## config.mk

```make
export PLATFORM = ihp-sg13g2
export DESIGN_NAME = msi_snoop_ctrl_flat
export DESIGN_NICKNAME = d
export VERILOG_FILES = /design/src/rtl/common.sv /design/src/rtl/msi_snoop_ctrl_if.sv /design/src/rtl/msi_snoop_ctrl_rr_arb2.sv /design/src/rtl/msi_snoop_ctrl.sv /design/src/flat_wrapper.sv
export SDC_FILE = /design/constraint.sdc
export NUM_CORES = 1
export LEC_CHECK = 0
export BUFFER_PORTS_ARGS = -buffer_cell sg13g2_buf_4
export CORE_AREA = 20 20 170 173
export CTS_CLUSTER_SIZE = 4
export DETAILED_ROUTE_END_ITERATION = 16
export DIE_AREA = 0 0 190 193
export HOLD_SLACK_MARGIN = 0.15
export PLACE_DENSITY_LB_ADDON = 0.2
export SLEW_MARGIN = 20
export SYNTH_ARGS = -nofsm -noshare
export SYNTH_HDL_FRONTEND = slang
export SYNTH_SLANG_ARGS = --single-unit
```

## constraint.sdc

```tcl
create_clock -name clk -period 1.2 [get_ports clk]
set_input_delay 0.06 -clock clk [delete_from_list [all_inputs] [get_ports clk]]
set_output_delay 0.06 -clock clk [all_outputs]
set_load 0.005 [all_outputs]
```

## src/rtl/common.sv

```systemverilog
// Shared types and constants for the two-core MSI coherence system.
package common;

  typedef enum logic [1:0] {
    INVALID  = 2'b00,
    SHARED   = 2'b01,
    MODIFIED = 2'b10
  } blk_state_t;

  typedef enum logic [2:0] {
    StIdle,
    StSearch,
    StEval,
    StInval,
    StWb,
    StDone
  } snp_state_t;

  localparam int unsigned NUM_CPU = 2;
  localparam int unsigned ADDR_W  = 11;
  localparam int unsigned LINE_W  = 64;

endpackage

```

## src/rtl/msi_snoop_ctrl_if.sv

```systemverilog
// Request/response, snoop and write-back signals around the snoop controller.
interface msi_snoop_ctrl_if;
  import common::*;

  logic [NUM_CPU-1:0]             req;
  logic [NUM_CPU-1:0]             req_wr;
  logic [NUM_CPU-1:0][ADDR_W-1:0] req_addr;

  logic [NUM_CPU-1:0]             resp_valid;
  logic                           resp_fwd;
  blk_state_t                     resp_state;
  logic [LINE_W-1:0]              resp_data;

  logic [NUM_CPU-1:0]             snp_search;
  logic [ADDR_W-1:0]              snp_boci;
  logic [NUM_CPU-1:0]             snp_inval;
  logic [NUM_CPU-1:0]             snp_found;
  logic [NUM_CPU-1:0][LINE_W-1:0] snp_line;

  logic                           wb_valid;
  logic [ADDR_W-1:0]              wb_addr;
  logic [LINE_W-1:0]              wb_data;
  logic                           wb_ready;

  // Controller side.
  modport slave (
    input  req, req_wr, req_addr, snp_found, snp_line, wb_ready,
    output resp_valid, resp_fwd, resp_state, resp_data,
    output snp_search, snp_boci, snp_inval, wb_valid, wb_addr, wb_data
  );

  // Cores, caches and memory side.
  modport master (
    output req, req_wr, req_addr, snp_found, snp_line, wb_ready,
    input  resp_valid, resp_fwd, resp_state, resp_data,
    input  snp_search, snp_boci, snp_inval, wb_valid, wb_addr, wb_data
  );

endinterface

```

## src/rtl/msi_snoop_ctrl_rr_arb2.sv

```systemverilog
// Two-requester round-robin arbiter; the pointer moves away from the core just served.
module rr_arb2 (
  input  logic       clk,
  input  logic       rst_n,
  input  logic [1:0] req,
  input  logic       done,
  input  logic       done_id,
  output logic       gnt_valid,
  output logic       gnt_id
);

  logic ptr_q;

  assign gnt_valid = |req;
  assign gnt_id    = req[ptr_q] ? ptr_q : ~ptr_q;

  always_ff @(posedge clk or negedge rst_n) begin
    if (!rst_n) begin
      ptr_q <= 1'b0;
    end else if (done) begin
      ptr_q <= ~done_id;
    end
  end

endmodule

```

## src/rtl/msi_snoop_ctrl.sv

```systemverilog
// Bus-side MSI coherence controller: snoops the opposite cache, forwards or writes back.
module msi_snoop_ctrl
  import common::*;
(
  input  logic             clk,
  input  logic             rst_n,
  msi_snoop_ctrl_if.slave  bus
);

  snp_state_t        state_q, state_d;
  logic              gnt_id_q;
  logic              gnt_wr_q;
  logic [ADDR_W-1:0] gnt_addr_q;
  logic              fwd_hit_q;
  logic [LINE_W-1:0] fwd_buf_q;

  logic arb_valid;
  logic arb_id;
  logic done;
  logic snoop_id;

  assign done     = (state_q == StDone);
  assign snoop_id = ~gnt_id_q;

  rr_arb2 u_arb (
    .clk       (clk),
    .rst_n     (rst_n),
    .req       (bus.req),
    .done      (done),
    .done_id   (gnt_id_q),
    .gnt_valid (arb_valid),
    .gnt_id    (arb_id)
  );

  always_ff @(posedge clk or negedge rst_n) begin
    if (!rst_n) begin
      state_q <= StIdle;
    end else begin
      state_q <= state_d;
    end
  end

  // Grant fields latch in IDLE; the snoop result latches on the edge that ends SEARCH.
  always_ff @(posedge clk or negedge rst_n) begin
    if (!rst_n) begin
      gnt_id_q   <= 1'b0;
      gnt_wr_q   <= 1'b0;
      gnt_addr_q <= '0;
      fwd_hit_q  <= 1'b0;
      fwd_buf_q  <= '0;
    end else begin
      if (state_q == StIdle && arb_valid) begin
        gnt_id_q   <= arb_id;
        gnt_wr_q   <= bus.req_wr[arb_id];
        gnt_addr_q <= bus.req_addr[arb_id];
      end
      if (state_q == StSearch) begin
        fwd_hit_q <= bus.snp_found[snoop_id];
        fwd_buf_q <= bus.snp_line[snoop_id];
      end
    end
  end

  always_comb begin
    state_d = state_q;
    unique case (state_q)
      StIdle:   if (arb_valid) state_d = StSearch;
      StSearch: state_d = StEval;
      StEval:   state_d = (fwd_hit_q || gnt_wr_q) ? StInval : StDone;
      StInval:  state_d = (fwd_hit_q && !gnt_wr_q) ? StWb : StDone;
      StWb:     if (bus.wb_ready) state_d = StDone;
      StDone:   state_d = StIdle;
      default:  state_d = StIdle;
    endcase
  end

  always_comb begin
    bus.resp_valid = '0;
    bus.resp_fwd   = 1'b0;
    bus.resp_state = INVALID;
    bus.resp_data  = '0;
    bus.snp_search = '0;
    bus.snp_boci   = '0;
    bus.snp_inval  = '0;
    bus.wb_valid   = 1'b0;
    bus.wb_addr    = '0;
    bus.wb_data    = '0;
    unique case (state_q)
      StSearch: begin
        bus.snp_boci             = gnt_addr_q;
        bus.snp_search[snoop_id] = 1'b1;
      end
      StEval: begin
        bus.snp_boci = gnt_addr_q;
      end
      StInval: begin
        bus.snp_boci            = gnt_addr_q;
        bus.snp_inval[snoop_id] = 1'b1;
      end
      StWb: begin
        bus.wb_valid = 1'b1;
        bus.wb_addr  = gnt_addr_q;
        bus.wb_data  = fwd_buf_q;
      end
      StDone: begin
        bus.resp_valid[gnt_id_q] = 1'b1;
        bus.resp_fwd             = fwd_hit_q;
        bus.resp_state           = gnt_wr_q ? MODIFIED : SHARED;
        bus.resp_data            = fwd_buf_q;
      end
      default: ;
    endcase
  end

endmodule
```

## src/flat_wrapper.sv

```systemverilog
// flat-port wrapper written by rule: the top's interface ports become plain ports
module msi_snoop_ctrl_flat import common::*;
  (clk, rst_n, bus_req, bus_req_wr, bus_req_addr, bus_snp_found, bus_snp_line, bus_wb_ready, bus_resp_valid, bus_resp_fwd, bus_resp_state, bus_resp_data, bus_snp_search, bus_snp_boci, bus_snp_inval, bus_wb_valid, bus_wb_addr, bus_wb_data);
  msi_snoop_ctrl_if bus_i ();
  input  logic clk;
  input  logic rst_n;
  input wire logic [$bits(bus_i.req)-1:0] bus_req;
  input wire logic [$bits(bus_i.req_wr)-1:0] bus_req_wr;
  input wire logic [$bits(bus_i.req_addr)-1:0] bus_req_addr;
  input wire logic [$bits(bus_i.snp_found)-1:0] bus_snp_found;
  input wire logic [$bits(bus_i.snp_line)-1:0] bus_snp_line;
  input wire logic [$bits(bus_i.wb_ready)-1:0] bus_wb_ready;
  output wire logic [$bits(bus_i.resp_valid)-1:0] bus_resp_valid;
  output wire logic [$bits(bus_i.resp_fwd)-1:0] bus_resp_fwd;
  output wire logic [$bits(bus_i.resp_state)-1:0] bus_resp_state;
  output wire logic [$bits(bus_i.resp_data)-1:0] bus_resp_data;
  output wire logic [$bits(bus_i.snp_search)-1:0] bus_snp_search;
  output wire logic [$bits(bus_i.snp_boci)-1:0] bus_snp_boci;
  output wire logic [$bits(bus_i.snp_inval)-1:0] bus_snp_inval;
  output wire logic [$bits(bus_i.wb_valid)-1:0] bus_wb_valid;
  output wire logic [$bits(bus_i.wb_addr)-1:0] bus_wb_addr;
  output wire logic [$bits(bus_i.wb_data)-1:0] bus_wb_data;
  assign bus_i.req = bus_req;
  assign bus_i.req_wr = bus_req_wr;
  assign bus_i.req_addr = bus_req_addr;
  assign bus_i.snp_found = bus_snp_found;
  assign bus_i.snp_line = bus_snp_line;
  assign bus_i.wb_ready = bus_wb_ready;
  assign bus_resp_valid = bus_i.resp_valid;
  assign bus_resp_fwd = bus_i.resp_fwd;
  assign bus_resp_state = bus_i.resp_state;
  assign bus_resp_data = bus_i.resp_data;
  assign bus_snp_search = bus_i.snp_search;
  assign bus_snp_boci = bus_i.snp_boci;
  assign bus_snp_inval = bus_i.snp_inval;
  assign bus_wb_valid = bus_i.wb_valid;
  assign bus_wb_addr = bus_i.wb_addr;
  assign bus_wb_data = bus_i.wb_data;
  msi_snoop_ctrl u_core (.clk(clk), .rst_n(rst_n), .bus(bus_i));
endmodule
```

==> results of run 1 <==
==> how the worst max path moves through the flow <==
stage / start / to / slack [ps] / cells after the start
2_1_floorplan: u_core.state_q[0]$_DFFE_PN0P_ / u_core.fwd_buf_q[25]$_DFFE_PN0P_ / 220 / 8
3_3_place_gp: u_core.state_q[0]$_DFFE_PN0P_ / bus_resp_data[56] / 130 / 6
3_5_place_dp: u_core.state_q[0]$_DFFE_PN0P_ / bus_resp_data[54] / 60 / 6
4_1_cts: u_core.state_q[0]$_DFFE_PN0P_ / bus_resp_data[31] / -40 / 6
5_1_grt: u_core.state_q[0]$_DFFE_PN0P_ / bus_resp_data[35] / -130 / 6
6_report: u_core.state_q[0]$_DFFE_PN0P_ / bus_resp_data[35] / -60 / 6
==> kinds of logic (layout without fill, tap and decap cells) <==
group | Yosys count | after routing | synth area share (%)
AND/OR/NAND/NOR | 304 | 304 | 28.5
multiplexers | 27 | 27 | 5.19
AO/OA/AOI/OAI | 134 | 134 | 13.7
flip-flops | 82 | 82 | 42.5
buffers and inverters | 56 | 630 | 10.1
==> sequential cells by signal, summed over array words and instances, names as in the netlist <==
name	flops
u_core.fwd_hit_q	1
u_core.gnt_wr_q	1
u_core.gnt_id_q	1
u_core.u_arb.ptr_q	1
u_core.state_q	3
u_core.gnt_addr_q	11
u_core.fwd_buf_q	64
==> cell type report <==
| type | count | share of cell area [%] |
|---|---|---|
| Clock inverter | 14 | 0.405 |
| Timing Repair Buffer | 596 | 50.1 |
| Inverter | 3 | 0.0867 |
| Clock buffer | 17 | 3.98 |
| Multi-Input combinational cell | 465 | 24.1 |
| Sequential cell | 82 | 21.4 |
==> repair_timing <==
item / CTS / global route
setup endpoints to repair: 143 / 170
pin swaps: 1 / 1
setup buffers: 9 / 7
resized for setup: 54 / 108
hold endpoints to repair: 85 / 0
hold buffers: 158 / 0
==> per-layer routing <==
layer	vias up	GRT usage, %	wire length (um)
Metal5	-	0	0
Metal4	0	0.0744	1580
Metal3	224	17.2	14500
Metal2	3068	33.8	20300
Metal1	3168	-	-
==> placed cells by master, fill, tap and decap left out <==
cell type        n
buf_4          279
dlygate4sd3_1  158
and2_1         127
a21oi_1        116
dfrbpq_1        78
buf_8           67
nor2b_1         64
nor2_1          62
buf_1           57
buf_16          30
and2_2          28
mux2_1          27
buf_2           22
inv_1           17
nor2_2          13
a21oi_2         12
dfrbpq_2         4
nor2b_2          3
o21ai_1          3
nand2_1          2
a21o_1           2
and3_1           1
nor4_2           1
nor3_1           1
a221oi_1         1
nand2_2          1
nand2b_1         1
==> per-stage QoR <==
| stage | cells | worst slack (ps) | setup TNS, ps | hold WS, ps |
|---|---|---|---|---|
| 6_report | 1177 | -55.2 | -953 | 254 |
| 4_1_cts | 1170 | -37.2 | -1330 | 227 |
| 3_3_place_gp | 972 | 134 | 0 | 257 |
| 3_5_place_dp | 972 | 59.3 | 0 | 264 |
| 2_1_floorplan | 603 | 221 | 0 | 157 |
| 5_1_grt | 1177 | -134 | -8800 | 265 |
==> power breakdown <==
group / switching [mW] / total [mW] / internal [mW]
clock: 0.929 / 2.96 / 2.03
sequential: 0.757 / 6.39 / 5.63
combinational: 3.30 / 7.99 / 4.69
total: 4.99 / 17.3 / 12.3
==> worst max-delay path: stages, from the launching register on <==
cell	delay [ps]
dfrbpq_2	200
nor2b_2	130
and2_2	160
buf_8	110
buf_8	80
and2_1	110
buf_4	110
==> key figures, run 1 <==
Run status
  – Failing checks: fanout limit, setup timing
  – Outcome: complete, but fails checks

Synthesis
  – Synth top cells by count: 155 x and2_1, 116 x a21oi_1, 82 x dfrbpq_1
  – Mapped Area: 0.00944 mm2
  – Seq cells post-synth: 82
  – Most common cell in the netlist: and2_1
  – Count of cell types in the netlist: 24
  – Post-Syn Nets: 762
  – Largest cells by area after synthesis: dfrbpq_1 43%, and2_1 15%, a21oi_1 11%, nor2b_1 6.1%, buf_8 5.5%
  – Synthesized area per cell: 15.7 um2
  – Synth warn: 1
  – Synth area leader: dfrbpq_1
  – Yosys top cell area share: 42.5%
  – Sequential area share after synthesis: 42.5%
  – Cells after synthesis: 603
  – Primary FF master, synth: dfrbpq_1

Route
  – DRT Pass-1 Iters: 5
  – Avg WL per Cell: 30.9 um
  – Drt drc: 0
  – Vias per cell: 5.49
  – Via count: 6460
  – Post-DRT Antenna Nets: 0
  – DRT Wirelength: 36.3 mm
  – 1st-iter DRT viols: 430

Global routing
  – Vias in the first global route: 6502
  – Initial antenna violation count: 0
  – Congestion Overflow GR: 0
  – First-pass GRT wire length: 50.3 mm
  – GRT Overall Usage: 12.2%
  – Largest net degree at the start of global routing: 17

STA
  – Min Tclk post-route: 1260 ps
  – RSZ-0062 raised after global routing: true
  – Slew Viols, Final: 0
  – Final setup margin: -55.2 ps
  – Slew Limit Headroom: 90.6%
  – Max-fanout violation count: 1
  – Clock skew: 5.52 ps
  – Final hold vios: 0
  – Fmax: 0.797 GHz
  – Final setup violation count: 57
  – Crit share post-route: 105%
  – Slew @ Worst Pin: 236 ps

Die
  – Die ar.: 0.0367 mm2
  – Core box area: 0.0221 mm2
  – FP Rows: 39
  – # IOs: 319
  – Width of the die: 190 um
  – Tapcells: 0
  – Die Y: 193 um
  – Starting density of the core: 42.8%

Setup path
  – Worst EP required: 1140 ps
  – Reg2reg end: u_core.fwd_buf_q[32]$_DFFE_PN0P_
  – FF-to-FF setup slack: 0 ps
  – Worst R2R Path Depth: 6
  – Crit end category: primary output
  – CP startpoint kind: register
  – FF-to-FF Start: u_core.gnt_id_q$_DFFE_PN0P_
  – Crit-path max FO: 8
  – Worst path arrival time: 1200 ps
  – Crit Path Class: reg -> out

Job
  – Max Cap Viol: 0

Clocking
  – Num CTS Buffers: 17
  – CTS tree: built
  – Max Buffers Root-to-Sink: 2
  – Clock slew at reported path FFs: 30 ps
  – TritonCTS Sinks: 82
  – Root Driver: buf_8
  – Clk Latency, worst-skew pair: 300 ps
  – H-tree depth: 4

Layout
  – # fillers: 637
  – End-of-flow core utilization: 85.3%
  – Multi-input logic area: 0.00453 mm2
  – Synthesis-to-finish area growth: 99.4%
  – # diodes: 0
  – Register area: 0.00402 mm2
  – Share of cells above drive strength 1: 39.1%
  – Layout Cell Area excl Fill: 0.0188 mm2
  – Final #Nets: 1324

Placement
  – Dpl hpwl: 24.2 mm
  – Placed Area: 0.0141 mm2
  – Gp weighted congestion: 0.630
  – IO Port Bufs: 318

Min path
  – Worst Hold Class: in -> reg
  – Worst Hold Path EP: u_core.gnt_id_q$_DFFE_PN0P_
  – Hold path depth: 3
  – HP Start: bus_req[1]

Power and ir drop
  – Max IR drop VDD: 16.7 mV
  – PD cells: 921 mW/mm2
  – Pleak: 499 nW
  – Total power: 17.3 mW
No activity file was read; power rests on OpenSTA's default activity.
==> run 2: changes to the inputs <==
==> constraint.sdc (replaced) <==
create_clock -name clk -period 1.2 [get_ports clk]
set_input_delay 0.06 -clock clk [delete_from_list [all_inputs] [get_ports clk]]
set_output_delay 0.06 -clock clk [all_outputs]
set_load 0.02 [all_outputs]
==> run 2 against run 1 <==
  * The flow still finishes with violations (fanout limit, setup timing)
  * Highest routed layer is now Metal5
  * Final area increased by 3.6%
  * Sequential power increased by 0.6%
  * Register-to-register slack got worse by 70 ps
  * Count of clock-buffer cells in the layout unchanged
==> key figures, run 2 (synthesis gave the netlist of run 1 again) <==
Run status
  – Outcome: complete, but fails checks
  – Failing checks: fanout limit, setup timing

Min path
  – Hold path depth: 4
  – HP Start: bus_req[0]
  – Worst Hold Class: in -> reg
  – Worst Hold Path EP: u_core.state_q[0]$_DFFE_PN0P_

Die
  – # IOs: 319
  – Starting density of the core: 42.8%
  – Width of the die: 190 um
  – Die Y: 193 um
  – Die ar.: 0.0367 mm2
  – Tapcells: 0
  – FP Rows: 39
  – Core box area: 0.0221 mm2

STA
  – Crit share post-route: 106%
  – Post-Route Setup TNS: -904 ps
  – Min Tclk post-route: 1270 ps
  – Max-fanout violation count: 1
  – Clock skew: 6.32 ps
  – Slew Limit Headroom: 89.6%
  – Final hold vios: 0
  – Final setup violation count: 61
  – RSZ-0062 raised after global routing: true
  – Slew @ Worst Pin: 260 ps
  – Slew Viols, Final: 0
  – Final setup margin: -71.4 ps
  – Fmax: 0.787 GHz

Clocking
  – TritonCTS Sinks: 82
  – Clock slew at reported path FFs: 30 ps
  – H-tree depth: 4
  – Clk Latency, worst-skew pair: 290 ps
  – Root Driver: buf_8
  – Max Buffers Root-to-Sink: 2
  – CTS tree: built
  – Num CTS Buffers: 17

Route
  – 1st-iter DRT viols: 587
  – Via count: 6838
  – Drt drc: 0
  – Vias per cell: 5.80
  – Post-DRT Antenna Nets: 0
  – DRT Wirelength: 40.5 mm
  – Avg WL per Cell: 34.3 um
  – DRT Pass-1 Iters: 5

Global routing
  – Initial antenna violation count: 0
  – Vias in the first global route: 6592
  – Congestion Overflow GR: 0
  – GRT Overall Usage: 13.1%
  – First-pass GRT wire length: 53.0 mm
  – Largest net degree at the start of global routing: 17

Power and ir drop
  – Max IR drop VDD: 22.8 mV
  – Internal power: 12.8 mW
  – Clk network pwr share: 15.7%
  – Switch Pwr: 6.00 mW
  – Switching Share: 31.9%
  – Seq pwr share: 34.2%
  – PD cells: 965 mW/mm2
  – Pleak: 490 nW
  – Part of the power in combinational logic: 50.1%

Placement
  – IO Port Bufs: 318
  – Worst slack at placement: 78.2 ps
  – Dpl hpwl: 24.2 mm
  – Post-Place Cells: 974
  – Gp weighted congestion: 0.636

Layout
  – Share of cells above drive strength 1: 40.2%
  – Max reg flops: 64
  – Final Non-Filler Cells: 1179
  – Commonest non-fill, non-tap cell in the layout: buf_4
  – # fillers: 570
  – End-of-flow core utilization: 88.4%
  – Final #Nets: 1326
  – # diodes: 0
  – Top reg by flops: u_core.fwd_buf_q
  – Largest regs: u_core.fwd_buf_q: 64 flops, u_core.gnt_addr_q: 11 flops, u_core.state_q: 3 flops
  – Commonest cells after routing, fill and taps aside: 208 x buf_4, 156 x dlygate4sd3_1, 141 x buf_8, 116 x a21oi_1, 114 x and2_1
  – Synthesis-to-finish area growth: 107%

Setup path
  – CP startpoint kind: register
  – Worst R2R Path Depth: 6
  – Worst path arrival time: 1440 ps
  – Worst stage delay on the critical path: 390 ps
  – Crit-path max FO: 7
  – Slowest stage cell on the critical path: dlygate4sd3_1
  – Crit end category: register
  – Worst EP required: 1370 ps
  – Crit Path Class: reg -> reg
  – Reg2reg end: u_core.fwd_hit_q$_DFFE_PN0P_
  – FF-to-FF Start: u_core.gnt_id_q$_DFFE_PN0P_
  – Worst path cell trace: buf_8 > buf_1 > mux2_1 > nand2_2 > o21ai_1 > dlygate4sd3_1
  – FF-to-FF setup slack: -70 ps

Job
  – Max Cap Viol: 0
run 2: changes by cell type in the layout (fill, tap and decap cells not counted), sizes merged:
cell,before,now
dlygate4sd3,158,156
buf,455,459
run 2: critical path, delay by kind of cell (launching register included):
family                 cells  cell delay [ps]
AO/OA/AOI/OAI              1               60
buffers and inverters      3              610
flip-flops                 1              220
AND/OR/NAND/NOR            1               50
multiplexers               1              210
run 2: layout make-up:
class                      count  area, um2  area share (%)
timing repair buffer         598      10100            51.7
clock buffer                  17        749            3.84
multi-input combinational    465       4560            23.4
sequential                    82       4020            20.6
inverter                       3       16.3          0.0837
clock inverter                14       76.2           0.391
run 2: timing repair:
| item | CTS | global route |
|---|---|---|
| pin swaps | 3 | 1 |
| setup endpoints to repair | 145 | 167 |
| resized for setup | 103 | 130 |
| endpoints found under the hold margin | 85 | 0 |
| setup buffers | 13 | 5 |
| hold buffers | 156 | 0 |
run 2: per-layer routing:
layer	GRT usage, %	up-vias	routed length (um)
Metal5	0	-	2
Metal2	36.0	3317	22200
Metal3	17.8	352	15500
Metal4	0.968	4	2810
Metal1	-	3165	-
run 2: power groups by stage:
stage               combinational (mW)  clock [mW]  sequential (mW)
finish                            9.42        2.96             6.43
CTS                               8.09        2.98             6.32
floorplan                         4.55           0             6.07
global route                      9.98        3.08             6.53
global placement                  6.55           0             6.30
detailed placement                6.74           0             6.34
run 2: worst max path at each step:
stage	from	end	slack (ps)	depth (start not counted)
after floorplan	u_core.state_q[0]$_DFFE_PN0P_	u_core.fwd_buf_q[25]$_DFFE_PN0P_	220	8
after global placement	u_core.state_q[0]$_DFFE_PN0P_	bus_resp_data[24]	150	6
after detailed placement	u_core.state_q[0]$_DFFE_PN0P_	u_core.fwd_buf_q[48]$_DFFE_PN0P_	80	7
after CTS	u_core.state_q[0]$_DFFE_PN0P_	bus_resp_data[4]	-20	6
after global routing	u_core.state_q[0]$_DFFE_PN0P_	bus_resp_data[63]	-80	6
final	u_core.gnt_id_q$_DFFE_PN0P_	u_core.fwd_hit_q$_DFFE_PN0P_	-70	6
run 2: through the flow:
step	power [mW]	hold WS (ps)	area, um2
after floorplan	10.6	157	9440
after CTS	17.4	158	18500
after detailed placement	13.1	268	14200
after global routing	19.6	197	19500
final	18.8	160	19500
after global placement	12.9	258	14200
==> run 3: changes to the inputs <==
Settings changed: CORE_AREA 20 20 170 173 to 20 20 168 171, DIE_AREA 0 0 190 193 to 0 0 188 191, SYNTH_HIERARCHICAL set to 1.
Clock period 1.2 ns to 1.5 ns, I/O delays scaled along.
==> run 3 against run 2 <==
  * The run ends with fanout limit unresolved
  * Via count down 23%
  * Power down 28%
  * Sequential power down 20%
  * Flip-flop and latch count unchanged
  * Sequential share of layout area up 2.7 points
  * Final area down 12%
  * Critical path type unchanged
==> key figures, run 3 <==
Run status
  – Outcome: complete, but fails checks
  – Failing checks: fanout limit

Power and ir drop
  – Switch Pwr: 3.65 mW
  – Max IR drop VDD: 12.1 mV
  – Pleak: 527 nW
  – Seq pwr share: 37.8%
  – Part of the power in combinational logic: 44.9%
  – Internal power: 9.95 mW
  – Total power: 13.6 mW
  – PD cells: 789 mW/mm2
  – Clk network pwr share: 17.4%
  – Switching Share: 26.8%

Global routing
  – First-pass GRT wire length: 47.5 mm
  – Busiest layer in global routing: Metal2
  – GRT Metal3 Usage: 17.8%
  – Largest net degree at the start of global routing: 17
  – Metal2 Use GR: 31.0%
  – Vias in the first global route: 5692
  – GRT Overall Usage: 12.0%
  – Metal4 usage: 0.858%
  – Congestion Overflow GR: 0
  – Initial antenna violation count: 0

Layout
  – Synthesis-to-finish area growth: 87.9%
  – Top reg by flops: u_core/fwd_buf_q
  – Layout Cell Area excl Fill: 0.0172 mm2
  – Final #Nets: 1149
  – Largest regs: u_core/fwd_buf_q: 64 flops, u_core/gnt_addr_q: 11 flops, u_core/state_q: 3 flops
  – End-of-flow core utilization: 79.1%
  – Max reg flops: 64
  – Commonest non-fill, non-tap cell in the layout: buf_4
  – Commonest cells after routing, fill and taps aside: 326 x buf_4, 157 x dlygate4sd3_1, 155 x and2_1, 155 x mux2_1, 80 x dfrbpq_1
  – Final Non-Filler Cells: 1002
  – Share of cells above drive strength 1: 37.3%
  – # diodes: 0

Clocking
  – Clock slew at reported path FFs: 30 ps
  – Clk Latency, worst-skew pair: 290 ps
  – Root Driver: buf_8
  – CTS tree: built
  – Max Buffers Root-to-Sink: 2
  – H-tree depth: 4
  – Num CTS Buffers: 17
  – TritonCTS Sinks: 82

Synthesis
  – Primary FF master, synth: dfrbpq_1
  – Yosys top cell area share: 43.8%
  – Post-Syn Nets: 619
  – Count of cell types in the netlist: 22
  – Synth area leader: dfrbpq_1
  – Synth warn: 5
  – Mapped Area: 0.00917 mm2
  – Largest cells by area after synthesis: dfrbpq_1 44%, mux2_1 31%, and2_1 15%, buf_8 3.1%, buf_16 2.0%
  – Most common cell in the netlist: and2_1
  – Synthesized area per cell: 19.9 um2
  – Cells after synthesis: 460
  – Synth top cells by count: 156 x and2_1, 155 x mux2_1, 82 x dfrbpq_1
  – Sequential area share after synthesis: 43.8%
  – Seq cells post-synth: 82

Setup path
  – Crit Path Class: reg -> reg
  – Worst path cell trace: buf_2 > buf_1 > mux2_1 > dlygate4sd3_1 > mux2_1
  – Cell repeated most along the worst path: mux2_1
  – WP buf/inv: 3
  – Slowest stage cell on the critical path: dlygate4sd3_1
  – Cell family with most CP delay: buffers and inverters
  – Worst path arrival time: 1610 ps
  – Crit-path max FO: 8
  – Worst stage delay on the critical path: 390 ps
  – CP startpoint kind: register
  – Worst EP required: 1670 ps
  – Crit end category: register

Route
  – Via count: 5236
  – Metal4 wire length: 859 um
  – Avg WL per Cell: 32.3 um
  – DRT Wirelength: 32.4 mm
  – Post-DRT Antenna Nets: 0
  – Drt drc: 0
  – Metal3 wire len: 13.8 mm
  – DRT Pass-1 Iters: 4
  – Vias per cell: 5.23
  – 1st-iter DRT viols: 283
  – Wl on Metal2: 17.7 mm

Placement
  – Gp weighted congestion: 0.649
  – IO Port Bufs: 318
  – Worst slack at placement: 245 ps
  – Placed Area: 0.0138 mm2
  – Dpl hpwl: 23.0 mm
  – Post-Place Cells: 810

STA
  – Crit share post-route: 95.6%
  – Slew Viols, Final: 0
  – Slew Limit Headroom: 86.0%
  – Max-fanout violation count: 1
  – Clock skew: 3.30 ps
  – Final hold vios: 0
  – Final setup margin: 66.0 ps
  – Min Tclk post-route: 1430 ps
  – Slew @ Worst Pin: 351 ps
  – Fmax: 0.697 GHz
  – Final setup violation count: 0

Die
  – Core box area: 0.0218 mm2
  – Starting density of the core: 42.1%
  – FP Rows: 39
  – Width of the die: 188 um
  – Die Y: 191 um
  – Tapcells: 0
  – # IOs: 319
  – Die ar.: 0.0359 mm2

Job
  – Max Cap Viol: 0

Min path
  – Worst Hold Class: in -> reg
-- run 3: cell types whose count changed in the layout (fill, tap and decap cells not counted), sizes merged, moves of 2 or more --
cell,delta
a21oi,-127
buf,-49
inv,-2
mux2,+128
nand3,+2
nor2,-68
nor2b,-61
-- run 3: cell type report --
type	count	area, um2
repair buffers	550	7900
fillers	731	4560
multi-input cells	338	4490
flip-flops and latches	82	4020
clock buffers	17	749
clock inverters	14	76.2
inverters	1	5.44
-- run 3: repair_timing --
item	in CTS	in global routing
hold endpoints to repair	88	0
gates resized for setup	4	9
endpoints found under the setup margin	31	92
gates cloned	0	0
hold buffers	157	0
pin swaps	0	1
setup buffers	0	4
-- run 3: cells by family (layout without fill, tap and decap cells) --
group,count (synthesis),count (layout),share of synthesized area [%]
and+or+nand+nor,177,177,17.6
DFF,82,82,43.8
muxes,155,155,30.7
AOI/OAI and AO/OA,6,6,0.692
buffers and inverters,40,582,7.28
-- run 3: per-stage QoR --
step / TNS (ps) / hold slack, ps
after global placement: 0 / 283
after floorplan: 0 / 172
after CTS: 0 / 228
final: 0 / 223
after global routing: -2.36 / 235
after detailed placement: 0 / 289
-- run 3: path summary, 6_finish.rpt --
check / from / to / slack [ps] / depth (start not counted)
setup / recovery: u_core/gnt_id_q$_DFFE_PN0P_ / u_core/fwd_buf_q[46]$_DFFE_PN0P_ / 70 / 5
hold / removal: bus_req[0] / u_core/gnt_id_q$_DFFE_PN0P_ / 220 / 5
setup reg to reg: u_core/gnt_id_q$_DFFE_PN0P_ / u_core/fwd_buf_q[46]$_DFFE_PN0P_ / 70 / 5
hold reg to reg: u_core/u_arb/ptr_q$_DFFE_PN0P_ / u_core/u_arb/ptr_q$_DFFE_PN0P_ / 320 / 2
max in group asynchronous: rst_n / u_core/fwd_buf_q[60]$_DFFE_PN0P_ / 570 / 4
min in group asynchronous: rst_n / u_core/fwd_buf_q[36]$_DFFE_PN0P_ / 360 / 2
-- run 3: worst register-to-register path, delay by kind of cell, from the launching register on --
kind	cells	stage delay (ps)
buf+inv	3	750
mux	2	320
flops	1	250
-- run 3: routing by layer --
metal / vias up / share of wire [%]
Metal1: 2680 / -
Metal2: 2477 / 55
Metal3: 79 / 43
Metal4: 0 / 2.7
Metal5: - / 0
-- run 3: power groups by stage --
stage / Combinational (mW) / Clock, mW / Sequential, mW
finish: 6.10 / 2.36 / 5.13
global route: 6.46 / 2.49 / 5.24
CTS: 6.00 / 2.39 / 5.11
detailed placement: 5.32 / 0 / 5.13
global placement: 5.22 / 0 / 5.10
floorplan: 3.79 / 0 / 4.89
